Note: the PDK is modified. The flow below ran on IHP SG13G2 with a modified .lib file, in which the cells' delays, pin capacitances and power were randomly rescaled. The results are therefore not those of the original IHP SG13G2. The other PDK files (.lef, .gds, wire RC) are unchanged.

<file path="src/rtl/jk_counter_bank.sv">
// Bank of WIDTH JK flip-flops that can also act as a modulo-MOD up/down counter
// or a parallel-load register, with wrap and clamp event pulses.
module jk_counter_bank #(
  parameter int WIDTH = 4,
  parameter int MOD   = 16
) (
  input  logic             clk,
  input  logic             reset,
  input  logic             en_i,
  input  logic [1:0]       mode_i,
  input  logic [WIDTH-1:0] j_i,
  input  logic [WIDTH-1:0] k_i,
  input  logic [WIDTH-1:0] d_i,
  output logic [WIDTH-1:0] q_o,
  output logic [WIDTH-1:0] qb_o,
  output logic             tc_o,
  output logic             ovf_o,
  output logic             err_o
);

  // The modulus may equal 2^WIDTH, so range checks are done one bit wider than the register.
  localparam logic [WIDTH:0]   MOD_C  = (WIDTH+1)'(MOD);
  localparam logic [WIDTH-1:0] MAX_C  = WIDTH'(MOD - 1);
  localparam logic [WIDTH-1:0] ZERO_C = {WIDTH{1'b0}};
  localparam logic [WIDTH-1:0] ONE_C  = WIDTH'(1);

  localparam logic [1:0] MODE_JK   = 2'b00;
  localparam logic [1:0] MODE_UP   = 2'b01;
  localparam logic [1:0] MODE_DOWN = 2'b10;
  localparam logic [1:0] MODE_LOAD = 2'b11;

  logic [WIDTH-1:0] q_r;
  logic [WIDTH-1:0] q_next_s;
  logic             ovf_r;
  logic             err_r;
  logic             ovf_next_s;
  logic             err_next_s;

  // Next-state and event selection for the currently requested operation.
  always_comb begin
    q_next_s   = q_r;
    ovf_next_s = 1'b0;
    err_next_s = 1'b0;
    if (en_i) begin
      case (mode_i)
        MODE_JK: begin
          // Characteristic equation Q+ = J&~Q | ~K&Q, applied bitwise.
          q_next_s = (j_i & ~q_r) | (~k_i & q_r);
        end
        MODE_UP: begin
          if (q_r >= MAX_C) begin
            q_next_s   = ZERO_C;
            ovf_next_s = 1'b1;
          end else begin
            q_next_s = q_r + ONE_C;
          end
        end
        MODE_DOWN: begin
          if (q_r == ZERO_C) begin
            q_next_s   = MAX_C;
            ovf_next_s = 1'b1;
          end else if ({1'b0, q_r} >= MOD_C) begin
            q_next_s = MAX_C;
          end else begin
            q_next_s = q_r - ONE_C;
          end
        end
        MODE_LOAD: begin
          if ({1'b0, d_i} < MOD_C) begin
            q_next_s = d_i;
          end else begin
            q_next_s   = MAX_C;
            err_next_s = 1'b1;
          end
        end
        default: begin
          q_next_s = q_r;
        end
      endcase
    end else begin
      q_next_s = q_r;
    end
  end

  // State and event-pulse registers with synchronous reset.
  always_ff @(posedge clk) begin
    if (reset) begin
      q_r   <= ZERO_C;
      ovf_r <= 1'b0;
      err_r <= 1'b0;
    end else begin
      q_r   <= q_next_s;
      ovf_r <= ovf_next_s;
      err_r <= err_next_s;
    end
  end

  // Terminal count looks at the live mode so it is valid even while held.
  always_comb begin
    if (mode_i == MODE_UP) begin
      tc_o = (q_r == MAX_C);
    end else if (mode_i == MODE_DOWN) begin
      tc_o = (q_r == ZERO_C);
    end else begin
      tc_o = 1'b0;
    end
  end

  assign q_o   = q_r;
  assign qb_o  = ~q_r;
  assign ovf_o = ovf_r;
  assign err_o = err_r;

endmodule

</file>
<file path="config.mk">
export PLATFORM = ihp-sg13g2
export DESIGN_NAME = jk_counter_bank
export DESIGN_NICKNAME = d
export VERILOG_FILES = /design/src/rtl/jk_counter_bank.sv
export SDC_FILE = /design/constraint.sdc
export NUM_CORES = 1
export LEC_CHECK = 0
export ABC_AREA = 0
export BUFFER_PORTS_ARGS = -buffer_cell sg13g2_buf_2
export CAP_MARGIN = 20
export CORE_AREA = 22 22 85 88
export DETAILED_ROUTE_END_ITERATION = 16
export DIE_AREA = 0 0 107 110
export LIB_FILES = /design/modified/sg13g2_stdcell_typ_1p20V_25C.lib
export SYNTH_ARGS = -nofsm -noshare
export SYNTH_HDL_FRONTEND = slang
export SYNTH_SLANG_ARGS = --single-unit
</file>
<file path="constraint.sdc">
create_clock -name clk -period 0.8 [get_ports clk]
set_input_delay 0.16 -clock clk [delete_from_list [all_inputs] [get_ports clk]]
set_output_delay 0.16 -clock clk [all_outputs]
set_load 0.01 [all_outputs]
</file>
<file path="ihp-sg13g2_excerpts/config.mk">
# Excerpt of ihp-sg13g2/config.mk
# The design's config.mk overrides what is set with ?=.
export DONT_USE_CELLS += \
sg13g2_lgcp_1 \
sg13g2_sighold \
sg13g2_slgcp_1 \
sg13g2_dfrbp_2
export MIN_ROUTING_LAYER    ?= Metal2
export MAX_ROUTING_LAYER    ?= Metal5
</file>
<file path="ihp-sg13g2_excerpts/tech.lef">
# Excerpt of ihp-sg13g2/lef/sg13g2_tech.lef
LAYER Metal2
  TYPE ROUTING ;
  DIRECTION VERTICAL ;
  PITCH 0.48 ;
  WIDTH 0.20 ;
END Metal2
LAYER Metal3
  TYPE ROUTING ;
  DIRECTION HORIZONTAL ;
  PITCH 0.42 ;
  WIDTH 0.20 ;
END Metal3
LAYER Metal4
  TYPE ROUTING ;
  DIRECTION VERTICAL ;
  PITCH 0.48 ;
  WIDTH 0.20 ;
END Metal4
LAYER Metal5
  TYPE ROUTING ;
  DIRECTION HORIZONTAL ;
  PITCH 0.42 ;
  WIDTH 0.20 ;
END Metal5
# Excerpt of ihp-sg13g2/lef/sg13g2_stdcell.lef
SITE CoreSite
  CLASS CORE ;
  SIZE 0.48 BY 3.78 ;
END CoreSite
</file>
<file path="ihp-sg13g2_excerpts/setRC.tcl">
# Excerpt of ihp-sg13g2/setRC.tcl
# kohm/um and pF/um, for estimates until the routed wires are extracted.
set_layer_rc -layer Metal2 -resistance 2.53519E-03 -capacitance 1.69121E-04
set_layer_rc -layer Metal3 -resistance 1.54329E-03 -capacitance 1.82832E-04
set_layer_rc -layer Metal4 -resistance 6.31424E-04 -capacitance 1.66454E-04
set_layer_rc -layer Metal5 -resistance 6.84051E-04 -capacitance 8.57431E-05
set_wire_rc -signal -resistance 2.07259E-03 -capacitance 1.73072E-04
set_wire_rc -clock -resistance 2.48603E-03 -capacitance 1.44812E-04
</file>
<file path="ihp-sg13g2_excerpts/modified/cells.lib">
/* modified .lib (not the original values) */
/* Excerpt of the modified library that the flow read. It holds, for a selection of cell families,
   the type with the most total area after synthesis of the first run. Some cells of the worst setup
   path after layout of the first run are included. Some of that path's arcs have their delay table,
   with only the index points near the path's slews and loads. Further tables are examples, with
   their first few index points only. Other cells, attributes and tables are omitted. */
/* /design/modified/sg13g2_stdcell_typ_1p20V_25C.lib (modified) */
library (sg13g2_stdcell_typ_1p20V_25C) {
  delay_model : table_lookup;
  capacitive_load_unit (1,pf);
  leakage_power_unit : "1pW";
  time_unit : "1ns";
  voltage_unit : "1V";
  nom_voltage : 1.2;
  power_lut_template (POWER_7x7ds1) {
    variable_1 : input_transition_time;
    variable_2 : total_output_net_capacitance;
  }
  lu_table_template (TIMING_DELAY_7x7ds1) {
    variable_1 : input_net_transition;
    variable_2 : total_output_net_capacitance;
  }
  power_lut_template (passive_POWER_7x1ds1) {
    variable_1 : input_transition_time;
  }
  cell (sg13g2_a221oi_1) {
    area : 14.5152;
    cell_leakage_power : 189.427;
    pin (Y) {
      direction : "output";
      function : "!((A1*A2)+(B1*B2)+C1)";
      max_capacitance : 0.3;
      timing () {
        related_pin : "A1";
        timing_sense : negative_unate;
        timing_type : combinational;
        cell_rise (TIMING_DELAY_7x7ds1) {
          index_1 ("0.0186, 0.0966");
          index_2 ("0.001, 0.0234, 0.039");
          values ( \
            "0.0651419, 0.187483, 0.271402", \
            "0.0824336, 0.206058, 0.290185" \
          );
        }
      }
      internal_power () {
        related_pin : "C1";
        rise_power (POWER_7x7ds1) {
          index_1 ("0.0186, 0.0966, 0.174");
          index_2 ("0.001, 0.0234");
          values ( \
            "0.0020488, 0.00222058", \
            "0.00197003, 0.0020892", \
            "0.00204402, 0.00209192" \
          );
        }
      }
    }
    pin (A1) {
      direction : "input";
      capacitance : 0.00323354;
      rise_capacitance : 0.00320596;
      fall_capacitance : 0.00326112;
    }
    pin (A2) {
      direction : "input";
      capacitance : 0.00327269;
      rise_capacitance : 0.00332533;
      fall_capacitance : 0.00322007;
    }
    pin (B1) {
      direction : "input";
      capacitance : 0.00318774;
      rise_capacitance : 0.00317867;
      fall_capacitance : 0.00319681;
    }
    pin (B2) {
      direction : "input";
      capacitance : 0.00329244;
      rise_capacitance : 0.00336292;
      fall_capacitance : 0.00322197;
    }
    pin (C1) {
      direction : "input";
      capacitance : 0.00311293;
      rise_capacitance : 0.00319737;
      fall_capacitance : 0.00302849;
    }
  }
  cell (sg13g2_and3_1) {
    area : 12.7008;
    cell_leakage_power : 219.993;
    pin (X) {
      direction : "output";
      function : "(A*B*C)";
      max_capacitance : 0.3;
      timing () {
        related_pin : "A";
        timing_sense : positive_unate;
        timing_type : combinational;
        cell_rise (TIMING_DELAY_7x7ds1) {
          index_1 ("0.0186, 0.0966");
          index_2 ("0.001, 0.0234");
          values ( \
            "0.0647283, 0.119166", \
            "0.087624, 0.142429" \
          );
        }
      }
    }
    pin (A) {
      direction : "input";
      capacitance : 0.00301751;
      rise_capacitance : 0.00300903;
      fall_capacitance : 0.00302597;
    }
    pin (B) {
      direction : "input";
      capacitance : 0.00299215;
      rise_capacitance : 0.00304227;
      fall_capacitance : 0.00294203;
    }
    pin (C) {
      direction : "input";
      capacitance : 0.00300175;
      rise_capacitance : 0.00306617;
      fall_capacitance : 0.00293734;
    }
  }
  cell (sg13g2_buf_2) {
    area : 9.072;
    pin (X) {
      direction : "output";
      function : "A";
      max_capacitance : 0.6;
      timing () {
        related_pin : "A";
        timing_sense : positive_unate;
        timing_type : combinational;
        cell_rise (TIMING_DELAY_7x7ds1) {
          index_1 ("0.0186, 0.0966, 0.174");
          index_2 ("0.001, 0.0468, 0.078");
          values ( \
            "0.0297162, 0.0668871, 0.0900825", \
            "0.0495595, 0.0873032, 0.110473", \
            "0.0623985, 0.100927, 0.124133" \
          );
        }
      }
    }
    pin (A) {
      direction : "input";
      capacitance : 0.00314311;
      rise_capacitance : 0.0031956;
      fall_capacitance : 0.00309062;
    }
  }
  cell (sg13g2_buf_4) {
    area : 14.5152;
    cell_leakage_power : 536.393;
    pin (X) {
      direction : "output";
      function : "A";
      max_capacitance : 1.2;
    }
    pin (A) {
      direction : "input";
      capacitance : 0.00444258;
      rise_capacitance : 0.00463104;
      fall_capacitance : 0.00425413;
    }
  }
  cell (sg13g2_dfrbpq_1) {
    area : 48.9888;
    cell_leakage_power : 857.667;
    pin (Q) {
      direction : "output";
      function : "IQ";
      max_capacitance : 0.3;
      timing () {
        related_pin : "CLK";
        timing_sense : non_unate;
        timing_type : rising_edge;
        cell_fall (TIMING_DELAY_7x7ds1) {
          index_1 ("0.0186, 0.0966");
          index_2 ("0.0234, 0.039, 0.0648");
          values ( \
            "0.1422, 0.165737, 0.204584", \
            "0.16786, 0.19149, 0.230317" \
          );
        }
      }
    }
    pin (CLK) {
      direction : "input";
      capacitance : 0.0034344;
      rise_capacitance : 0.00368199;
      fall_capacitance : 0.00314555;
      internal_power () {
        rise_power (passive_POWER_7x1ds1) {
          index_1 ("0.0186, 0.0966, 0.174");
          values ( \
            "0.00662808, 0.0063963, 0.00641214" \
          );
        }
      }
    }
    pin (D) {
      direction : "input";
      capacitance : 0.00176033;
      rise_capacitance : 0.00174782;
      fall_capacitance : 0.00177285;
    }
    pin (RESET_B) {
      direction : "input";
      capacitance : 0.00630746;
      rise_capacitance : 0.00631977;
      fall_capacitance : 0.00629719;
    }
    ff (IQ,IQN) {
      clear : "RESET_B'";
      clocked_on : "CLK";
      next_state : "D";
    }
  }
  cell (sg13g2_inv_1) {
    area : 5.4432;
    cell_leakage_power : 118.446;
    pin (Y) {
      direction : "output";
      function : "!(A)";
      max_capacitance : 0.3;
      timing () {
        related_pin : "A";
        timing_sense : negative_unate;
        timing_type : combinational;
        cell_rise (TIMING_DELAY_7x7ds1) {
          index_1 ("0.0186, 0.0966, 0.174");
          index_2 ("0.001, 0.0234, 0.039");
          values ( \
            "0.0143953, 0.0594278, 0.0896959", \
            "0.0278834, 0.0891653, 0.120639", \
            "0.0346215, 0.112721, 0.147866" \
          );
        }
      }
    }
    pin (A) {
      direction : "input";
      capacitance : 0.00321154;
      rise_capacitance : 0.0032695;
      fall_capacitance : 0.0031536;
    }
  }
  cell (sg13g2_nand2_1) {
    area : 7.2576;
    pin (Y) {
      direction : "output";
      function : "!(A*B)";
      max_capacitance : 0.3;
      timing () {
        related_pin : "A";
        timing_sense : negative_unate;
        timing_type : combinational;
        cell_rise (TIMING_DELAY_7x7ds1) {
          index_1 ("0.0186, 0.0966, 0.174");
          index_2 ("0.001, 0.0234, 0.039");
          values ( \
            "0.0143123, 0.054722, 0.0819605", \
            "0.0275345, 0.0815932, 0.109803", \
            "0.034133, 0.102884, 0.134463" \
          );
        }
      }
    }
    pin (A) {
      direction : "input";
      capacitance : 0.00357855;
      rise_capacitance : 0.00363027;
      fall_capacitance : 0.00352683;
    }
    pin (B) {
      direction : "input";
      capacitance : 0.00369287;
      rise_capacitance : 0.00383908;
      fall_capacitance : 0.00354665;
    }
  }
  cell (sg13g2_nand2b_1) {
    area : 9.072;
    cell_leakage_power : 200.644;
    pin (Y) {
      direction : "output";
      function : "!(!A_N*B)";
      max_capacitance : 0.3;
    }
    pin (A_N) {
      direction : "input";
      capacitance : 0.0027803;
      rise_capacitance : 0.0028174;
      fall_capacitance : 0.0027432;
    }
    pin (B) {
      direction : "input";
      capacitance : 0.00375146;
      rise_capacitance : 0.0038982;
      fall_capacitance : 0.00360473;
    }
  }
  cell (sg13g2_nand3_1) {
    area : 9.072;
    pin (Y) {
      direction : "output";
      function : "!(A*B*C)";
      max_capacitance : 0.3;
      timing () {
        related_pin : "C";
        timing_sense : negative_unate;
        timing_type : combinational;
        cell_fall (TIMING_DELAY_7x7ds1) {
          index_1 ("0.0966, 0.174, 0.3294");
          index_2 ("0.001, 0.0234");
          values ( \
            "0.0522225, 0.140971", \
            "0.0629301, 0.157615", \
            "0.0776469, 0.18612" \
          );
        }
      }
    }
    pin (A) {
      direction : "input";
      capacitance : 0.00357091;
      rise_capacitance : 0.00361552;
      fall_capacitance : 0.00352631;
    }
    pin (B) {
      direction : "input";
      capacitance : 0.00373177;
      rise_capacitance : 0.00386249;
      fall_capacitance : 0.00360105;
    }
    pin (C) {
      direction : "input";
      capacitance : 0.00369417;
      rise_capacitance : 0.00384431;
      fall_capacitance : 0.00354403;
    }
  }
  cell (sg13g2_nor2b_2) {
    area : 12.7008;
    cell_leakage_power : 284.74;
    pin (Y) {
      direction : "output";
      function : "!(A+!B_N)";
      max_capacitance : 0.6;
    }
    pin (A) {
      direction : "input";
      capacitance : 0.00544478;
      rise_capacitance : 0.00559486;
      fall_capacitance : 0.00529472;
    }
    pin (B_N) {
      direction : "input";
      capacitance : 0.00257325;
      rise_capacitance : 0.00261602;
      fall_capacitance : 0.00253048;
    }
  }
  cell (sg13g2_nor3_2) {
    area : 16.3296;
    pin (Y) {
      direction : "output";
      function : "!(A+B+C)";
      max_capacitance : 0.6;
      timing () {
        related_pin : "A";
        timing_sense : negative_unate;
        timing_type : combinational;
        cell_rise (TIMING_DELAY_7x7ds1) {
          index_1 ("0.0186, 0.0966");
          index_2 ("0.001, 0.0468");
          values ( \
            "0.064933, 0.255297", \
            "0.0882481, 0.28074" \
          );
        }
      }
    }
    pin (A) {
      direction : "input";
      capacitance : 0.0055293;
      rise_capacitance : 0.00546615;
      fall_capacitance : 0.00559245;
    }
    pin (B) {
      direction : "input";
      capacitance : 0.00552173;
      rise_capacitance : 0.00552014;
      fall_capacitance : 0.0055233;
    }
    pin (C) {
      direction : "input";
      capacitance : 0.00534898;
      rise_capacitance : 0.00551342;
      fall_capacitance : 0.00518452;
    }
  }
  cell (sg13g2_o21ai_1) {
    area : 9.072;
    cell_leakage_power : 151.968;
    pin (Y) {
      direction : "output";
      function : "!((A1+A2)*B1)";
      max_capacitance : 0.3;
      timing () {
        related_pin : "A1";
        timing_sense : negative_unate;
        timing_type : combinational;
        cell_rise (TIMING_DELAY_7x7ds1) {
          index_1 ("0.0186, 0.0966");
          index_2 ("0.001, 0.0234");
          values ( \
            "0.0441154, 0.147594", \
            "0.0629299, 0.168981" \
          );
        }
      }
      internal_power () {
        related_pin : "B1";
        rise_power (POWER_7x7ds1) {
          index_1 ("0.0186, 0.0966");
          index_2 ("0.001, 0.0234, 0.039");
          values ( \
            "0.00100116, 0.00130476, 0.00130026", \
            "0.000910496, 0.00116523, 0.00118827" \
          );
        }
      }
    }
    pin (A1) {
      direction : "input";
      capacitance : 0.00448416;
      rise_capacitance : 0.00460736;
      fall_capacitance : 0.00436096;
    }
    pin (A2) {
      direction : "input";
      capacitance : 0.004443;
      rise_capacitance : 0.00469163;
      fall_capacitance : 0.00419437;
    }
    pin (B1) {
      direction : "input";
      capacitance : 0.00426881;
      rise_capacitance : 0.00438849;
      fall_capacitance : 0.00414912;
    }
  }
  cell (sg13g2_or2_1) {
    area : 9.072;
    cell_leakage_power : 252.769;
    pin (X) {
      direction : "output";
      function : "(A+B)";
      max_capacitance : 0.3;
      timing () {
        related_pin : "A";
        timing_sense : positive_unate;
        timing_type : combinational;
        cell_rise (TIMING_DELAY_7x7ds1) {
          index_1 ("0.0186, 0.0966");
          index_2 ("0.001, 0.0234");
          values ( \
            "0.0377657, 0.0819685", \
            "0.0626654, 0.107219" \
          );
        }
      }
    }
    pin (A) {
      direction : "input";
      capacitance : 0.00237;
      rise_capacitance : 0.00236093;
      fall_capacitance : 0.00237906;
    }
    pin (B) {
      direction : "input";
      capacitance : 0.00220524;
      rise_capacitance : 0.002255;
      fall_capacitance : 0.00215546;
    }
  }
  cell (sg13g2_tiehi) {
    area : 7.2576;
    cell_leakage_power : 77.2279;
    pin (L_HI) {
      direction : "output";
      function : "1";
    }
  }
  cell (sg13g2_xnor2_1) {
    area : 14.5152;
    cell_leakage_power : 414.854;
    pin (Y) {
      direction : "output";
      function : "!(A^B)";
      max_capacitance : 0.3;
      timing () {
        related_pin : "A";
        timing_sense : non_unate;
        timing_type : combinational;
        cell_rise (TIMING_DELAY_7x7ds1) {
          index_1 ("0.0186, 0.0966");
          index_2 ("0.001, 0.0234, 0.039");
          values ( \
            "0.0288299, 0.0987999, 0.146464", \
            "0.043427, 0.115849, 0.163706" \
          );
        }
      }
    }
    pin (A) {
      direction : "input";
      capacitance : 0.00618397;
      rise_capacitance : 0.00622048;
      fall_capacitance : 0.00614746;
    }
    pin (B) {
      direction : "input";
      capacitance : 0.00559714;
      rise_capacitance : 0.00562057;
      fall_capacitance : 0.00557371;
    }
  }
}
</file>
The following results are with the modified .lib, not the original.
# The excerpt's cells in the synthesized netlist of the first run
synth_cell_usage:
  columns: ["cell", "count", "total_area_um2"]
  rows:
  - ["dfrbpq_1", 5, 244.9]
  - ["a221oi_1", 5, 72.6]
  - ["o21ai_1", 8, 72.6]
  - ["inv_1", 11, 59.9]
  - ["nor2b_2", 3, 38.1]
  - ["xnor2_1", 2, 29.0]
  - ["nand2b_1", 3, 27.2]
  - ["nand3_1", 3, 27.2]
  - ["nand2_1", 3, 21.8]
  - ["or2_1", 2, 18.1]
  - ["nor3_2", 1, 16.3]
  - ["buf_4", 1, 14.5]
  - ["and3_1", 1, 12.7]
  - ["tiehi", 1, 7.3]
  - ["types not in the excerpt (10)", 20, 183.1]
  - ["total", 69, 845.4]

# Slew, load and delay along the final worst setup path of the first run
# Extracted parasitics: loads include the wires, and delays are computed at the effective capacitance, not at the whole load.
layout_launch:
  path_type: "register to output"
  launch_clk_at_ns: 0.0761
layout_path_arcs:
  columns: ["cell", "arc", "edge_in_out", "input_wire_delay_ns", "input_slew_ns", "output_load_pF", "cell_delay_ns"]
  rows:
  - ["dfrbpq_1", "CLK to Q", "rise to fall", 0.0000, 0.0218, 0.0359, 0.1618]
  - ["nor3_2", "A to Y", "fall to rise", 0.0005, 0.0784, 0.0165, 0.1478]
  - ["nand3_1", "C to Y", "rise to fall", 0.0002, 0.1306, 0.0039, 0.0687]
  - ["nand2_1", "A to Y", "fall to rise", 0.0000, 0.0401, 0.0070, 0.0298]
  - ["buf_2", "A to X", "rise to rise", 0.0000, 0.0282, 0.0145, 0.0431]
layout_path_end:
  arrival_time_ns: 0.5283
  required_ns: 0.6400
  slack_ns: 0.1117

The following results are with the modified .lib, not the original.
==> results of run 1 <==
## flip-flops by register name (all words and copies together), names as in the netlist
signal / cells
ovf_o: 1
q_o: 4
## metal layers
| layer | routed length [µm] | GRT usage | vias up |
|---|---|---|---|
| Metal5 | 0 | 0 | - |
| Metal4 | 50 | 0 | 0 |
| Metal3 | 1058 | 0.04395 | 15 |
| Metal2 | 1344 | 0.08252 | 241 |
| Metal1 | - | - | 303 |
## worst register-to-register path: stages (launching register included)
cell and delay [ns]:
dfrbpq_1 0.19, and3_2 0.14, nor4_1 0.04, nor4_1 0.11, a221oi_1 0.06
## Yosys cell counts
cell,count,share of area
a21oi_1,2,0.021
a221oi_1,5,0.086
a22oi_1,3,0.038
and3_1,1,0.015
and3_2,1,0.015
buf_1,1,0.0086
buf_4,1,0.017
dfrbpq_1,5,0.29
inv_1,11,0.071
nand2_1,3,0.026
nand2_2,1,0.013
nand2b_1,3,0.032
nand3_1,3,0.032
nor2_1,5,0.043
nor2b_1,2,0.021
nor2b_2,3,0.045
nor3_1,2,0.021
nor3_2,1,0.019
nor4_1,2,0.026
o21ai_1,8,0.086
or2_1,2,0.021
tiehi,1,0.0086
tielo,1,0.0086
xnor2_1,2,0.034
## final cells by class
class / instances / share of cell area
sequential: 5 / 0.2143
multi-input combinational: 49 / 0.4413
timing repair buffer: 29 / 0.2254
inverter: 11 / 0.05238
clock inverter: 1 / 0.004762
tie: 6 / 0.03810
clock buffer: 3 / 0.02381
## report_power, final
| part | switching (mW) | total [mW] | internal, mW |
|---|---|---|---|
| sequential | 0.0169 | 0.232 | 0.215 |
| clock | 0.0754 | 0.151 | 0.0752 |
| combinational | 0.0991 | 0.170 | 0.0706 |
| total | 0.191 | 0.553 | 0.361 |
## path summary, 6_finish.rpt
| check | start | to | slack [ns] | cells past startpoint |
|---|---|---|---|---|
| max reg2reg | q_o[1] | q_o[3] | 0.18 | 4 |
| min | reset | q_o[0] | 0.17 | 2 |
| max | q_o[2] | tc_o | 0.11 | 4 |
| min reg2reg | q_o[3] | q_o[3] | 0.27 | 2 |
## cell usage in the layout (no fill, tap or decap)
cell type and count:
and3_1 1, nand2_1 3, nor2b_2 3, nor4_1 2, or2_1 2, tiehi 5
nand2_2 1, tielo 1, a22oi_1 3, and3_2 1, nand2b_1 3, inv_1 12
xnor2_1 2, nor3_2 1, nor2_1 5, a221oi_1 5, nor2b_1 2, buf_1 3
dfrbpq_1 5, o21ai_1 8, nand3_1 3, nor3_1 2, buf_2 29, a21oi_1 2
## per-stage QoR
step	area [µm²]	utilization	instances	power [mW]
after floorplan	874.5	-	73	0.3212
after global placement	1110	0.2748	100	0.3994
after detailed placement	1110	0.2748	100	0.4046
after CTS	1143	0.2829	104	0.5620
after global routing	1143	0.2829	104	0.5985
final	1143	0.2829	104	0.5528
## logic make-up (layout without fill, tap and decap cells)
| family | Yosys count | count (layout) | synth area share |
|---|---|---|---|
| DFF | 5 | 5 | 0.2897 |
| and+or+nand+nor | 29 | 29 | 0.3305 |
| buffers and inverters | 13 | 44 | 0.09658 |
| xor gates and xnor gates | 2 | 2 | 0.03434 |
| other | 2 | 6 | 0.01717 |
| AOI/OAI and AO/OA | 18 | 18 | 0.2317 |
==> impl_metrics.py, run 1 <==
metrics = {
    "worst_setup_path": {
        "worst_setup_path_start_kind": "register",
        "arrival_ns": 0.53,
        "cp_slowest_stage_delay_ns": 0.16,
        "end_kind": "output pin",
        "path_cells": "nor3_2, nand3_1, nand2_1, buf_2",
        "crit_type": "reg2out",
        "crit_family": "simple AND/OR/NAND/NOR gates",
        "critPathBufInv": 1,
        "worst_path_max_delay_cell": "dfrbpq_1",
        "crit_fanout": 7,
        "cp.required_ns": 0.64,
    },
    "sta": {
        "setup_tns_ns": 0,
        "clock_skew_ns": 0.0009791,
        "fin_crit_ns": 0.6883,
        "rsz0062_at_grt": "false",
        "whs_ns": 0.1673,
        "setup_viol": 0,
        "final_hold_viol_count": 0,
        "timing.final.ws_setup_ns": 0.1117,
        "tightest_slew_ns": 0.1589,
        "period_share": 0.8603,
        "slew-limit-headroom": 0.9366,
        "max_freq_mhz": 1453,
        "slew_viol_final": 0,
        "drv_fanout": 0,
    },
    "die": {
        "die-area_mm2": 0.01177,
        "initial_core_util": 0.2093,
        "die_y_um": 110,
        "num_rows": 17,
        "core_mm2": 0.004041,
        "taps": 0,
        "die_x_um": 107,
        "io_pins": 28,
    },
    "placed_design": {
        "place_congestion": 0.5082,
        "post-place-ws_ns": 0.1145,
        "dpl.hpwl_um": 2150,
        "port_buffers": 26,
    },
    "hold_path": {
        "hp-class": "in2reg",
    },
    "yosys": {
        "yosys.cell_types.count": 24,
        "avgSynthCellArea_um2": 12.25,
        "netlist_instances": 69,
        "yosysWarnings": 1,
        "ys_seq_elements": 5,
        "netlist_area_um2": 845.5,
        "ys_seq_area_frac": 0.2897,
    },
    "layout": {
        "diodes": 0,
        "fin_nets": 122,
        "fillers": 299,
        "multi_input_area_um2": 504.4,
        "seqCellArea_um2": 244.9,
        "syn2layout_area_growth_pct": 35.19,
        "drive_above_1_share": 0.3365,
    },
    "routing": {
        "drtPass1Iterations": 4,
        "drt-initial-drc-count": 42,
        "post-route-drc-count": 0,
        "drt_wl_total_um": 2452,
        "route.antenna.remaining_nets": 0,
        "routedWlPerCell_um": 23.58,
        "vias_per_cell": 5.375,
        "vias": 559,
    },
    "grt": {
        "antenna_found_initial": 0,
        "track_usage": 0.03055,
        "grt_max_degree": 9,
        "first_global_vias": 570,
        "gr-total-overflow": 0,
        "grt_pass1_wl_um": 3736,
    },
    "pwr": {
        "p_per_area_mw_per_mm2": 483.6,
        "leakage_nw": 245.1,
        "ir_drop_mv": 1.319,
    },
    "clocking": {
        "numCtsBuffers": 3,
        "h-tree-depth": 1,
        "ctsResizeCount": 0,
        "clock-root-buffer": "buf_2",
        "clk_pin_slew_ns": 0.02,
        "cts_post_setup_buffers_inserted": 0,
        "clk_latency_ns": 0.08,
        "cts_num_sinks": 5,
        "cts.path.max_buffers": 2,
        "postCtsHoldBufs": 0,
        "tritoncts": "done",
    },
    "status": {
        "status": "complete, no violations",
    },
    "job": {
        "max_cap_viol_count": 0,
    },
}
Power figures use the tool's default switching activity.
==> run 2, diff against run 1 <==
--- a/config.mk
+++ b/config.mk
@@ -7,7 +7,7 @@
 export LEC_CHECK = 0
 export ABC_AREA = 0
 export BUFFER_PORTS_ARGS = -buffer_cell sg13g2_buf_2
-export CAP_MARGIN = 20
+export CAP_MARGIN = 0
 export CORE_AREA = 22 22 85 88
 export DETAILED_ROUTE_END_ITERATION = 16
 export DIE_AREA = 0 0 107 110
==> constraint.sdc (replaced) <==
create_clock -name clk -period 0.81 [get_ports clk]
set_input_delay 0.162 -clock clk [delete_from_list [all_inputs] [get_ports clk]]
set_output_delay 0.162 -clock clk [all_outputs]
set_load 0.01 [all_outputs]
The following results are with the modified .lib, not the original.
==> run 2 against run 1 <==
Net effect:
- non-clock buffer count unchanged
- power decreased by 2.0%
- largest power group unchanged
- critical path type unchanged
- wire length decreased by 4.2%
- global-route usage about the same
- clock skew about the same
==> impl_metrics.py, run 2 (synthesis gave the netlist of run 1 again) <==
metrics = {
    "die": {
        "initial_core_util": 0.2093,
        "num_rows": 17,
        "die-area_mm2": 0.01177,
        "core_mm2": 0.004041,
        "die_x_um": 107,
        "taps": 0,
        "io_pins": 28,
        "die_y_um": 110,
    },
    "grt": {
        "gr-total-overflow": 0,
        "grt_max_degree": 9,
        "use_metal4": 0,
        "use_metal3": 0.04459,
        "grt_pass1_wl_um": 3744,
        "top_usage_layer": "Metal2",
        "track_usage": 0.03010,
        "antenna_found_initial": 0,
        "first_global_vias": 613,
        "use_metal2": 0.07966,
    },
    "layout": {
        "diodes": 0,
        "fillers": 305,
        "fin_nets": 122,
        "final_core_util": 0.2829,
        "final_cell_mix": "buf_2 (29), inv_1 (12), o21ai_1 (8)",
        "mostFrequentLayoutCell": "buf_2",
        "syn2layout_area_growth_pct": 35.19,
        "largest_reg_flops": 4,
        "drive_above_1_share": 0.3365,
    },
    "sta": {
        "setup_tns_ns": 0,
        "slew_viol_final": 0,
        "rsz0062_at_grt": "false",
        "drv_fanout": 0,
        "tightest_slew_ns": 0.1315,
        "fin_crit_ns": 0.6896,
        "period_share": 0.8513,
        "setup_viol": 0,
        "max_freq_mhz": 1450,
        "clock_skew_ns": 0.0006031,
        "timing.final.ws_setup_ns": 0.1204,
        "slew-limit-headroom": 0.9476,
        "final_hold_viol_count": 0,
    },
    "worst_setup_path": {
        "worst_setup_path_start_kind": "register",
        "r2r-start": "q_o[2]",
        "crit_fanout": 7,
        "r2r_end": "q_o[3]",
        "cp_slowest_stage_delay_ns": 0.17,
        "path_cells": "nor3_2, nand3_1, nand2_1, buf_2",
        "arrival_ns": 0.53,
        "end_kind": "output pin",
        "worst_path_max_delay_cell": "dfrbpq_1",
        "cp.required_ns": 0.65,
        "reg2reg_depth": 4,
        "ff2ff_setup_slack_ns": 0.20,
        "crit_type": "reg2out",
    },
    "hold_path": {
        "whs_endpoint": "q_o[0]",
        "worst_hold_path.num_cells": 2,
        "hp-class": "in2reg",
        "hp-start": "reset",
    },
    "clocking": {
        "clk_latency_ns": 0.07,
        "postCtsHoldBufs": 0,
        "cts_num_sinks": 5,
        "cts.path.max_buffers": 2,
        "tritoncts": "done",
        "ctsResizeCount": 0,
        "h-tree-depth": 1,
        "clk_pin_slew_ns": 0.02,
        "clock-root-buffer": "buf_2",
        "numCtsBuffers": 3,
        "cts_post_setup_buffers_inserted": 0,
    },
    "routing": {
        "route.antenna.remaining_nets": 0,
        "wl_metal4_um": 21,
        "routedWlPerCell_um": 22.59,
        "vias_per_cell": 5.337,
        "post-route-drc-count": 0,
        "metal3_length_um": 1042,
        "metal2_length_um": 1286,
        "drtPass1Iterations": 4,
        "vias": 555,
        "drt_wl_total_um": 2349,
        "drt-initial-drc-count": 48,
    },
    "placed_design": {
        "place_congestion": 0.5059,
        "post-place-ws_ns": 0.1366,
        "dpl.hpwl_um": 2061,
        "port_buffers": 26,
    },
    "status": {
        "status": "complete, no violations",
    },
    "job": {
        "max_cap_viol_count": 0,
    },
    "pwr": {
        "p_per_area_mw_per_mm2": 473.9,
        "ir_drop_mv": 0.5987,
        "leakage_nw": 244.6,
    },
}
run 2: cell counts in the layout (fill, tap and decap cells not counted):
No cell type changed its count.
run 2: layer usage:
layer,share of wire,vias to the layer above
Metal1,-,303
Metal2,0.55,246
Metal3,0.44,6
Metal4,0.0089,0
Metal5,0,-
run 2: area by class of cell:
cell class              instances  area [µm²]  area share
inverters                      11       59.88     0.05238
clock inverters                 1       5.443    0.004762
repair buffers                 29       257.6      0.2254
clock buffers                   3       27.22     0.02381
flip-flops and latches          5       244.9      0.2143
tie cells                       6       43.55     0.03810
multi-input cells              49       504.4      0.4413
run 2: worst max-delay path by stage:
stage / cells after the start / to / from / slack, ns
after CTS: 4 / tc_o / q_o[2] / 0.12
after detailed placement: 6 / q_o[3] / mode_i[0] / 0.14
after global routing: 4 / tc_o / q_o[2] / 0.08
after floorplan: 4 / q_o[3] / q_o[0] / 0.23
final: 4 / tc_o / q_o[2] / 0.12
after global placement: 6 / q_o[3] / mode_i[0] / 0.15
run 2: power by group:
part	internal (mW)	switching [mW]
clock network	0.0742	0.0691
logic	0.0697	0.0988
registers	0.213	0.0170
run 2: critical path: cells and delay by family, from the launching register on:
kind                   cells  cell delay (ns)
buffers and inverters      1             0.04
DFF                        1             0.17
and+or+nand+nor            3             0.24
run 2: metrics by stage:
step | power, mW | cells | hold WS, ns | instance area [µm²]
finish | 0.5417 | 104 | 0.1700 | 1143
global route | 0.5796 | 104 | 0.1747 | 1143
CTS | 0.5453 | 104 | 0.1687 | 1143
detailed placement | 0.3986 | 100 | 0.2465 | 1110
global placement | 0.3943 | 100 | 0.2491 | 1110
floorplan | 0.3172 | 73 | 0.1964 | 874.5
==> run 3, diff against run 2 <==
--- a/config.mk
+++ b/config.mk
@@ -12,6 +12,7 @@
 export DETAILED_ROUTE_END_ITERATION = 16
 export DIE_AREA = 0 0 107 110
 export LIB_FILES = /design/modified/sg13g2_stdcell_typ_1p20V_25C.lib
+export RECOVER_POWER = 50
 export SYNTH_ARGS = -nofsm -noshare
 export SYNTH_HDL_FRONTEND = slang
 export SYNTH_SLANG_ARGS = --single-unit
The following results are with the modified .lib, not the original.
==> run 3 against run 2 <==
Net effect:
- wire length fell by 0.60%
- clock power barely moved
- clock skew is essentially flat
- maximum frequency is 1.6% lower
- via count is 0.54% lower
- combinational power decreased by 2%
- worst setup slack worse by 0.011 ns
- sequential share of layout area rose by 0.24 points
- first-iteration DRC count down 15%
- highest routed layer unchanged
==> impl_metrics.py, run 3 (synthesis gave the netlist of run 1 again) <==
metrics = {
    "status": {
        "status": "complete, no violations",
    },
    "worst_setup_path": {
        "end_kind": "output pin",
        "critPathBufInv": 2,
        "r2r_end": "q_o[3]",
        "crit_fanout": 8,
        "crit_type": "in2out",
        "cp.required_ns": 0.65,
        "worst_path_max_delay_cell": "nor2b_2",
        "ff2ff_setup_slack_ns": 0.20,
        "arrival_ns": 0.54,
        "worst_setup_path_start_kind": "input pin",
        "reg2reg_depth": 4,
        "path_cells": "buf_1, nor2b_2, nand3_1, nand2_1, buf_2",
        "cp_slowest_stage_delay_ns": 0.16,
        "r2r-start": "q_o[2]",
        "crit_family": "simple AND/OR/NAND/NOR gates",
    },
    "routing": {
        "drtPass1Iterations": 4,
        "vias": 552,
        "post-route-drc-count": 0,
        "vias_per_cell": 5.308,
        "routedWlPerCell_um": 22.45,
        "drt_wl_total_um": 2335,
        "drt-initial-drc-count": 41,
        "route.antenna.remaining_nets": 0,
    },
    "layout": {
        "diodes": 0,
        "stdcell_count": 104,
        "largest_reg_flops": 4,
        "final_cell_area_mm2": 0.001130,
        "drive_above_1_share": 0.2692,
        "mostFrequentLayoutCell": "buf_2",
        "fillers": 304,
        "final_cell_mix": "buf_2 (22), inv_1 (12), buf_1 (10), o21ai_1 (8)",
        "fin_nets": 122,
        "syn2layout_area_growth_pct": 33.69,
    },
    "grt": {
        "grt_max_degree": 9,
        "antenna_found_initial": 0,
        "first_global_vias": 613,
        "track_usage": 0.03010,
        "grt_pass1_wl_um": 3744,
        "gr-total-overflow": 0,
    },
    "clocking": {
        "clk_pin_slew_ns": 0.02,
        "clock-root-buffer": "buf_2",
        "cts_num_sinks": 5,
        "cts.path.max_buffers": 2,
        "clk_latency_ns": 0.07,
        "h-tree-depth": 1,
        "numCtsBuffers": 3,
        "ctsResizeCount": 0,
        "cts_post_setup_buffers_inserted": 0,
        "postCtsHoldBufs": 0,
        "tritoncts": "done",
    },
    "die": {
        "taps": 0,
        "num_rows": 17,
        "initial_core_util": 0.2093,
        "core_mm2": 0.004041,
        "die_x_um": 107,
        "die_y_um": 110,
        "io_pins": 28,
        "die-area_mm2": 0.01177,
    },
    "sta": {
        "setup_tns_ns": 0,
        "slew-limit-headroom": 0.9465,
        "fin_crit_ns": 0.7009,
        "setup_viol": 0,
        "tightest_slew_ns": 0.1342,
        "drv_fanout": 0,
        "max_freq_mhz": 1427,
        "final_hold_viol_count": 0,
        "rsz0062_at_grt": "false",
        "slew_viol_final": 0,
        "period_share": 0.8653,
        "whs_ns": 0.1699,
        "clock_skew_ns": 0.0005705,
    },
    "pwr": {
        "p_per_area_mw_per_mm2": 474.7,
        "ir_drop_mv": 0.6440,
        "leakage_nw": 244.8,
        "total_power_uw": 536.6,
    },
    "job": {
        "max_cap_viol_count": 0,
    },
    "placed_design": {
        "port_buffers": 26,
        "dpl.cell_count": 100,
        "dpl.hpwl_um": 2061,
        "dpl_cell_area_mm2": 0.001110,
        "place_congestion": 0.5059,
    },
    "hold_path": {
        "worst_hold_path.num_cells": 2,
        "hp-class": "in2reg",
        "whs_endpoint": "q_o[0]",
        "hp-start": "reset",
    },
}
-- run 3: cell count changes in the layout (fill, tap and decap cells not counted) --
cell | previous run | this run
buf_1 | 3 | 10
buf_2 | 29 | 22
-- run 3: cell type report --
cell class              count  area [µm²]  area share
inverters                  11       59.88     0.05297
tie cells                   6       43.55     0.03852
clock inverters             1       5.443    0.004815
multi-input cells          49       504.4      0.4462
flip-flops and latches      5       244.9      0.2167
repair buffers             29       244.9      0.2167
clock buffers               3       27.22     0.02408
-- run 3: how the worst max path moves through the flow --
stage,start,endpoint,slack (ns),cells after the start
floorplan,q_o[0],q_o[3],0.23,4
global placement,mode_i[0],q_o[3],0.15,6
detailed placement,mode_i[0],q_o[3],0.14,6
CTS,q_o[2],tc_o,0.12,4
global route,mode_i[1],tc_o,0.08,5
finish,mode_i[1],tc_o,0.11,5
-- run 3: stage by stage --
stage	util	worst slack, ns
2_1_floorplan	-	0.2282
3_3_place_gp	0.2748	0.1536
3_5_place_dp	0.2748	0.1366
4_1_cts	0.2829	0.1217
5_1_grt	0.2797	0.07669
6_report	0.2797	0.1091
-- run 3: layer usage --
metal,up-vias,wire [µm],GRT usage
Metal5,-,0,0
Metal4,0,21,0
Metal3,6,1032,0.04459
Metal2,243,1281,0.07966
Metal1,303,-,-
-- run 3: where the power goes --
| part | total (mW) | switching [mW] | internal [mW] |
|---|---|---|---|
| sequential | 0.229 | 0.0167 | 0.213 |
| combinational | 0.164 | 0.0984 | 0.0652 |
| clock | 0.144 | 0.0692 | 0.0742 |
| total | 0.537 | 0.184 | 0.352 |
-- run 3: worst register-to-register path, stage by stage, from the launching register on --
cell,delay (ns)
dfrbpq_1,0.17
nor3_2,0.14
a22oi_1,0.06
or2_1,0.07
a221oi_1,0.08
